**src/rtl/cart_unlock_host.sv**
```systemverilog
// cart_unlock_host
//   Console-side initiator for the cartridge mapper unlock handshake.
//   Each attempt resets the cart, sends address 0x5A then 0xA5, and captures
//   the serial acknowledge frame from the mapper. A matching frame raises
//   UNLOCKED; otherwise the attempt is retried up to MAX_RETRY times before
//   FAIL is raised.
//
//   Ports:
//     CLK        system clock, shared with the mapper
//     RSTn       asynchronous active-low reset
//     START      unlock request, honoured only in IDLE, DONE or FAIL
//     SI         serial input from the mapper SO pin
//     ADDR       registered cart address byte
//     CART_RSTn  registered active-low cart reset
//     BUSY       high while a request is in progress
//     UNLOCKED   sticky, frame matched
//     FAIL       sticky, all attempts exhausted
//     RETRY_CNT  retries consumed in the current request
//     FRAME      last captured frame, bit 0 = first received
//
//   Build option:
//     SI_SYNC_EN  when defined, SI goes through a 2-flop synchronizer and two
//                 wait cycles are inserted ahead of RECV to cover its delay.
module cart_unlock_host #(
   parameter int unsigned          FRAME_LEN  = 18,
   parameter logic [FRAME_LEN-1:0] FRAME_PAT  = 18'h05140,
   parameter int unsigned          RST_CYCLES = 4,
   parameter int unsigned          MAX_RETRY  = 3,
   parameter logic [7:0]           IDLE_ADDR  = 8'h00
) (
   input  logic                 CLK,
   input  logic                 RSTn,
   input  logic                 START,
   input  logic                 SI,
   output logic [7:0]           ADDR,
   output logic                 CART_RSTn,
   output logic                 BUSY,
   output logic                 UNLOCKED,
   output logic                 FAIL,
   output logic [1:0]           RETRY_CNT,
   output logic [FRAME_LEN-1:0] FRAME
);

   localparam int unsigned RCW = $clog2(RST_CYCLES + 1);
   localparam int unsigned BCW = $clog2(FRAME_LEN);

   typedef enum logic [3:0] {
      ST_IDLE,
      ST_CRST,
      ST_SEND_ACK,
      ST_SEND_NAK,
`ifdef SI_SYNC_EN
      ST_SYNC_WAIT,
`endif
      ST_RECV,
      ST_CHECK,
      ST_DONE,
      ST_FAIL
   } state_t;

   state_t           state;
   logic [RCW-1:0]   rst_cnt;
   logic [BCW-1:0]   bit_cnt;
   logic             si_smp;

`ifdef SI_SYNC_EN
   logic si_s1;
   logic si_s2;

   always_ff @(posedge CLK or negedge RSTn) begin
      if (!RSTn) begin
         si_s1 <= 1'b0;
         si_s2 <= 1'b0;
      end else begin
         si_s1 <= SI;
         si_s2 <= si_s1;
      end
   end

   assign si_smp = si_s2;
`else
   assign si_smp = SI;
`endif

   always_ff @(posedge CLK or negedge RSTn) begin
      if (!RSTn) begin
         state     <= ST_IDLE;
         rst_cnt   <= '0;
         bit_cnt   <= '0;
         ADDR      <= IDLE_ADDR;
         CART_RSTn <= 1'b0;
         BUSY      <= 1'b0;
         UNLOCKED  <= 1'b0;
         FAIL      <= 1'b0;
         RETRY_CNT <= '0;
         FRAME     <= '0;
      end else begin
         case (state)
            ST_IDLE, ST_DONE, ST_FAIL: begin
               if (START) begin
                  UNLOCKED  <= 1'b0;
                  FAIL      <= 1'b0;
                  RETRY_CNT <= '0;
                  bit_cnt   <= '0;
                  rst_cnt   <= '0;
                  CART_RSTn <= 1'b0;
                  ADDR      <= IDLE_ADDR;
                  BUSY      <= 1'b1;
                  state     <= ST_CRST;
               end
            end
            ST_CRST: begin
               if (rst_cnt == RCW'(RST_CYCLES - 1)) begin
                  ADDR      <= 8'h5A;
                  CART_RSTn <= 1'b1;
                  state     <= ST_SEND_ACK;
               end else begin
                  rst_cnt <= rst_cnt + RCW'(1);
               end
            end
            ST_SEND_ACK: begin
               ADDR  <= 8'hA5;
               state <= ST_SEND_NAK;
            end
            ST_SEND_NAK: begin
               ADDR <= IDLE_ADDR;
`ifdef SI_SYNC_EN
               rst_cnt <= '0;
               state   <= ST_SYNC_WAIT;
`else
               state <= ST_RECV;
`endif
            end
`ifdef SI_SYNC_EN
            // rst_cnt is idle here, so it doubles as the 2-cycle wait counter
            ST_SYNC_WAIT: begin
               if (rst_cnt != '0) begin
                  state <= ST_RECV;
               end else begin
                  rst_cnt <= RCW'(1);
               end
            end
`endif
            // New bit enters at the MSB, so the first bit ends up in FRAME[0]
            ST_RECV: begin
               FRAME <= {si_smp, FRAME[FRAME_LEN-1:1]};
               if (bit_cnt == BCW'(FRAME_LEN - 1)) begin
                  state <= ST_CHECK;
               end else begin
                  bit_cnt <= bit_cnt + BCW'(1);
               end
            end
            ST_CHECK: begin
               if (FRAME == FRAME_PAT) begin
                  UNLOCKED <= 1'b1;
                  BUSY     <= 1'b0;
                  state    <= ST_DONE;
               end else if (RETRY_CNT < 2'(MAX_RETRY)) begin
                  RETRY_CNT <= RETRY_CNT + 2'd1;
                  CART_RSTn <= 1'b0;
                  rst_cnt   <= '0;
                  bit_cnt   <= '0;
                  state     <= ST_CRST;
               end else begin
                  FAIL      <= 1'b1;
                  BUSY      <= 1'b0;
                  CART_RSTn <= 1'b0;
                  state     <= ST_FAIL;
               end
            end
            default: begin
               state <= ST_IDLE;
            end
         endcase
      end
   end

endmodule

```
**config.mk**
```make
export PLATFORM = ihp-sg13g2
export DESIGN_NAME = cart_unlock_host
export DESIGN_NICKNAME = d
export VERILOG_FILES = /design/src/rtl/cart_unlock_host.sv
export SDC_FILE = /design/constraint.sdc
export NUM_CORES = 1
export LEC_CHECK = 0
export ABC_AREA = 1
export BUFFER_PORTS_ARGS = -buffer_cell sg13g2_buf_4
export CAP_MARGIN = 0
export CORE_ASPECT_RATIO = 1.1
export CORE_MARGIN = 30
export CORE_UTILIZATION = 30
export CTS_CLUSTER_DIAMETER = 120
export CTS_CLUSTER_SIZE = 8
export DETAILED_ROUTE_END_ITERATION = 6
export HOLD_SLACK_MARGIN = 0.02
export PLACE_DENSITY = 0.5
export SLEW_MARGIN = 10
export SYNTH_ARGS = -nofsm -noshare
export SYNTH_HDL_FRONTEND = slang
export SYNTH_SLANG_ARGS = --single-unit
```
**constraint.sdc**
```tcl
create_clock -name CLK -period 1.46 [get_ports CLK]
set_clock_uncertainty 0.15 [all_clocks]
set_input_delay 0.073 -clock CLK [delete_from_list [all_inputs] [get_ports CLK]]
set_output_delay 0.073 -clock CLK [all_outputs]
set_load 0.01 [all_outputs]
```
==> implementation parameters <==
Parameter                              Value

Clock network
  Clock slew at the register clock pins of the worst setup and hold paths ... 0.04 ns
  Count of H-tree levels built during CTS ... 3
  CTS Buf Count ... 9
  Number of sinks on the clock net ... 37
  Clock latency on the worst-skew pair ... 0.23 ns
  Number of instances resized during post-cts repair ... 0
  CTS tree ... built
  Longest Clk Path Bufs ... 2
  Cell at the root of the clock tree ... sg13g2_buf_4

Synth
  Synthesis warning total ... 1
  Ranking of synthesized cells by area ... sg13g2_dfrbpq_1 55%, sg13g2_nand2_1 8.4%, sg13g2_o21ai_1 5.8%
  Count of unique library cells instantiated by Yosys ... 25
  Post-Synthesis Cells ... 211
  Fraction of the yosys area taken by sequential cells ... 54.89%
  Yosys top cell by area ... sg13g2_dfrbpq_1
  Top-area cell type share of the netlist area ... 54.89%
  Syn Std Cell Area ... 0.003302 mm^2
  Number of register bits inferred by synthesis ... 37
  Nets in the synthesized netlist ... 215
  Avg Inst Size Synth ... 15.65 um^2

Place
  Port Buffers ... 35
  Final HPWL from detailed placement ... 5.020 mm
  Placer Congestion ... 0.4901
  Total instance count after detailed placement ... 254

Setup path
  Worst endpoint required time ... 1.42 ns
  Endpoint of the worst register-to-register path ... state[1]
  CP dominant cell by count ... sg13g2_nor2_1
  Ordered list of cells on the worst path ... nor2_1 -> nand3_1 -> nor2_1 -> nand3_1 -> buf_1 -> nand2_1 -> nor2_1 -> a21oi_2
  Critical path fanouts, max ... 6
  Stage delay of the slowest cell on the critical path ... 0.21 ns
  Worst r2r src ... FRAME[11]
  Launch point of the worst path ... FRAME[11]
  Cell type of the slowest stage on the worst timing path ... sg13g2_dfrbpq_1
  CP endpoint kind ... flop
  Worst path arrival time ... 1.22 ns
  WS Path Type ... flop to flop
  Worst R2R Path Depth ... 8
  Reg2reg setup slack ... 0.19 ns
  Critical path startpoint category ... flop

Die
  Die width ... 160.0 um
  Tapcell Cnt ... 0
  Row count ... 29
  Die area ... 0.02721 mm^2
  Starting density of the core ... 30.32%
  Placeable core region ... 0.01089 mm^2
  Vertical die dimension ... 170.0 um
  Boundary Pins ... 36

Drt
  Pre-antenna DRT Iters ... 6
  Metal3 routed WL ... 2.745 mm
  Antenna-violating nets left ... 0
  DRT Metal2 WL ... 3.509 mm
  Metal4 WL ... 70 um
  Detailed Route Iter0 Violations ... 48
  Number of vias per cell ... 5.431
  Routed wire per std cell ... 23.51 um
  Total wirelength of the detailed-routed design ... 6.325 mm
  Post-route DRC ... 0
  Routed via count ... 1461

Timing
  Setup repair after global routing missed its margin ... false
  Accumulated negative setup slack ... 0 ns
  Total of endpoints with negative setup slack in the final report ... 0
  Final count of pins violating max slew ... 0
  Final worst-path cycle share ... 86.80%
  Clock period minus final worst setup slack ... 1.267 ns
  Slew Limit Headroom ... 90.30%
  Number of max-fanout violations in the final report ... 0
  Final hold vios ... 0
  Transition at the pin with the smallest max-transition slack ... 0.2432 ns
  Achievable clock frequency ... 789.1 MHz

Pwr
  PD cells ... 987.9 mW/mm^2
  Static Leakage ... 0.4470 uW
  VDD IR-drop max ... 7.089 mV

Min path
  Worst hold path endpoint ... rst_cnt[2]
  Worst min path class ... flop to flop
  Worst min-delay path startpoint ... rst_cnt[2]
  Cell count of the worst hold path ... 1

Status
  Result of the run ... finished, final reports clean

Global route
  Metal2 routing resource usage after global routing ... 8.569%
  Antenna violations before repair ... 0
  Wire length of the first global-routing pass ... 9.979 mm
  Metal3 usage ... 5.321%
  Via count of the first global-routing pass ... 1530
  Metal4 usage ... 0%
  Leftover overflow at the end of global routing ... 0
  Gr busiest metal ... Metal2
  Maximum number of pins on one net before global-route repair ... 9
  Global-route usage over all layers ... 3.375%

Final layout
  Most frequent cells in the layout ... 44 x sg13g2_buf_4, 38 x sg13g2_nand2_1, 37 x sg13g2_dfrbpq_1
  Number of antenna cells inserted ... 0
  Share of cells above drive strength 1 ... 22.68%
  Count of nets after finishing ... 272
  Signed area change from the synthesized netlist to the final layout ... 24.01%
  Commonest non-fill, non-tap cell in the layout ... sg13g2_buf_4
  Final Non-Filler Cells ... 269
  Filler Cell Count ... 702

Flow run
  Maximum Capacitance Violations ... 0
-- final cells by class --
| type | count | area [um^2] | share of cell area [%] |
|---|---|---|---|
| flip-flops and latches | 37 | 1813 | 44.26 |
| multi-input cells | 133 | 1227 | 29.95 |
| repair buffers | 55 | 713.1 | 17.41 |
| inverters | 32 | 196.0 | 4.785 |
| clock buffers | 9 | 130.6 | 3.190 |
| clock inverters | 3 | 16.33 | 0.3988 |
-- Yosys cell counts --
cell type / instances
sg13g2_nand2_1: 38
sg13g2_dfrbpq_1: 37
sg13g2_inv_1: 28
sg13g2_nor2_1: 23
sg13g2_o21ai_1: 21
sg13g2_a21oi_1: 11
sg13g2_nand3_1: 9
sg13g2_buf_1: 8
sg13g2_mux2_1: 8
sg13g2_nand2_2: 4
sg13g2_nand2b_1: 3
sg13g2_nor2_2: 3
sg13g2_nor2b_1: 3
sg13g2_inv_2: 2
sg13g2_nand3b_1: 2
sg13g2_nor3_1: 2
sg13g2_a21o_1: 1
sg13g2_a21oi_2: 1
sg13g2_buf_2: 1
sg13g2_inv_4: 1
sg13g2_inv_8: 1
sg13g2_nor2b_2: 1
sg13g2_nor3_2: 1
sg13g2_nor4_2: 1
sg13g2_xor2_1: 1
-- per-stage QoR --
step | setup WS, ns | hold slack [ns] | utilization [%] | cell area [um^2] | total power, uW
after global placement | 0.1559 | 0.09087 | 35.80 | 3899 | 3645
after detailed placement | 0.2000 | 0.09081 | 35.80 | 3899 | 3625
after global routing | 0.06558 | 0.1368 | 37.60 | 4095 | 4324
after floorplan | 0.3711 | 0.02001 | - | 3302 | 2924
after CTS | 0.1848 | 0.1306 | 37.60 | 4095 | 4114
final | 0.1927 | 0.1251 | 37.60 | 4095 | 4045
-- critical path: cells and delay by family (launching register included) --
kind	cells	cell delay [ns]
buffers and inverters	1	0.15
and+or+nand+nor	6	0.59
DFF	1	0.21
AOI/OAI and AO/OA	1	0.06
-- worst max-delay path by stage --
stage                     to  cells past startpoint
finish              state[1]                      8
global route        state[1]                      8
CTS                 state[1]                      8
detailed placement  state[1]                      8
global placement    state[1]                      8
floorplan           state[1]                      8
-- power by group --
| part | internal [uW] | switching (uW) |
|---|---|---|
| registers | 1920 | 237 |
| logic | 722 | 705 |
| clock network | 232 | 233 |
| total | 2870 | 1170 |
-- metal layers --
| metal | vias up | share of wire [%] |
|---|---|---|
| Metal3 | 10 | 43 |
| Metal2 | 643 | 55 |
| Metal4 | 0 | 1.1 |
| Metal5 | - | 0 |
| Metal1 | 808 | - |
-- kinds of logic (layout without fill, tap and decap cells) --
family	count (synthesis)	after routing	synth area share, %
and+or+nand+nor	90	90	22.69
buffers and inverters	41	99	7.967
DFF	37	37	54.89
AOI/OAI and AO/OA	34	34	9.615
muxes	8	8	4.396
xor gates and xnor gates	1	1	0.4396
-- state kept, by name, indices dropped and copies added, names as in the netlist, 2 cells and up --
| name | count |
|---|---|
| RETRY_CNT | 2 |
| state | 3 |
| bit_cnt | 5 |
| rst_cnt | 3 |
| FRAME | 18 |
| ADDR | 2 |
-- what timing repair did --
item | 4_1_cts | 5_1_grt
hold buffers | 3 | 0
endpoints found under the hold margin | 6 | 0
setup buffers | 0 | 0
Power figures use the tool's default switching activity.
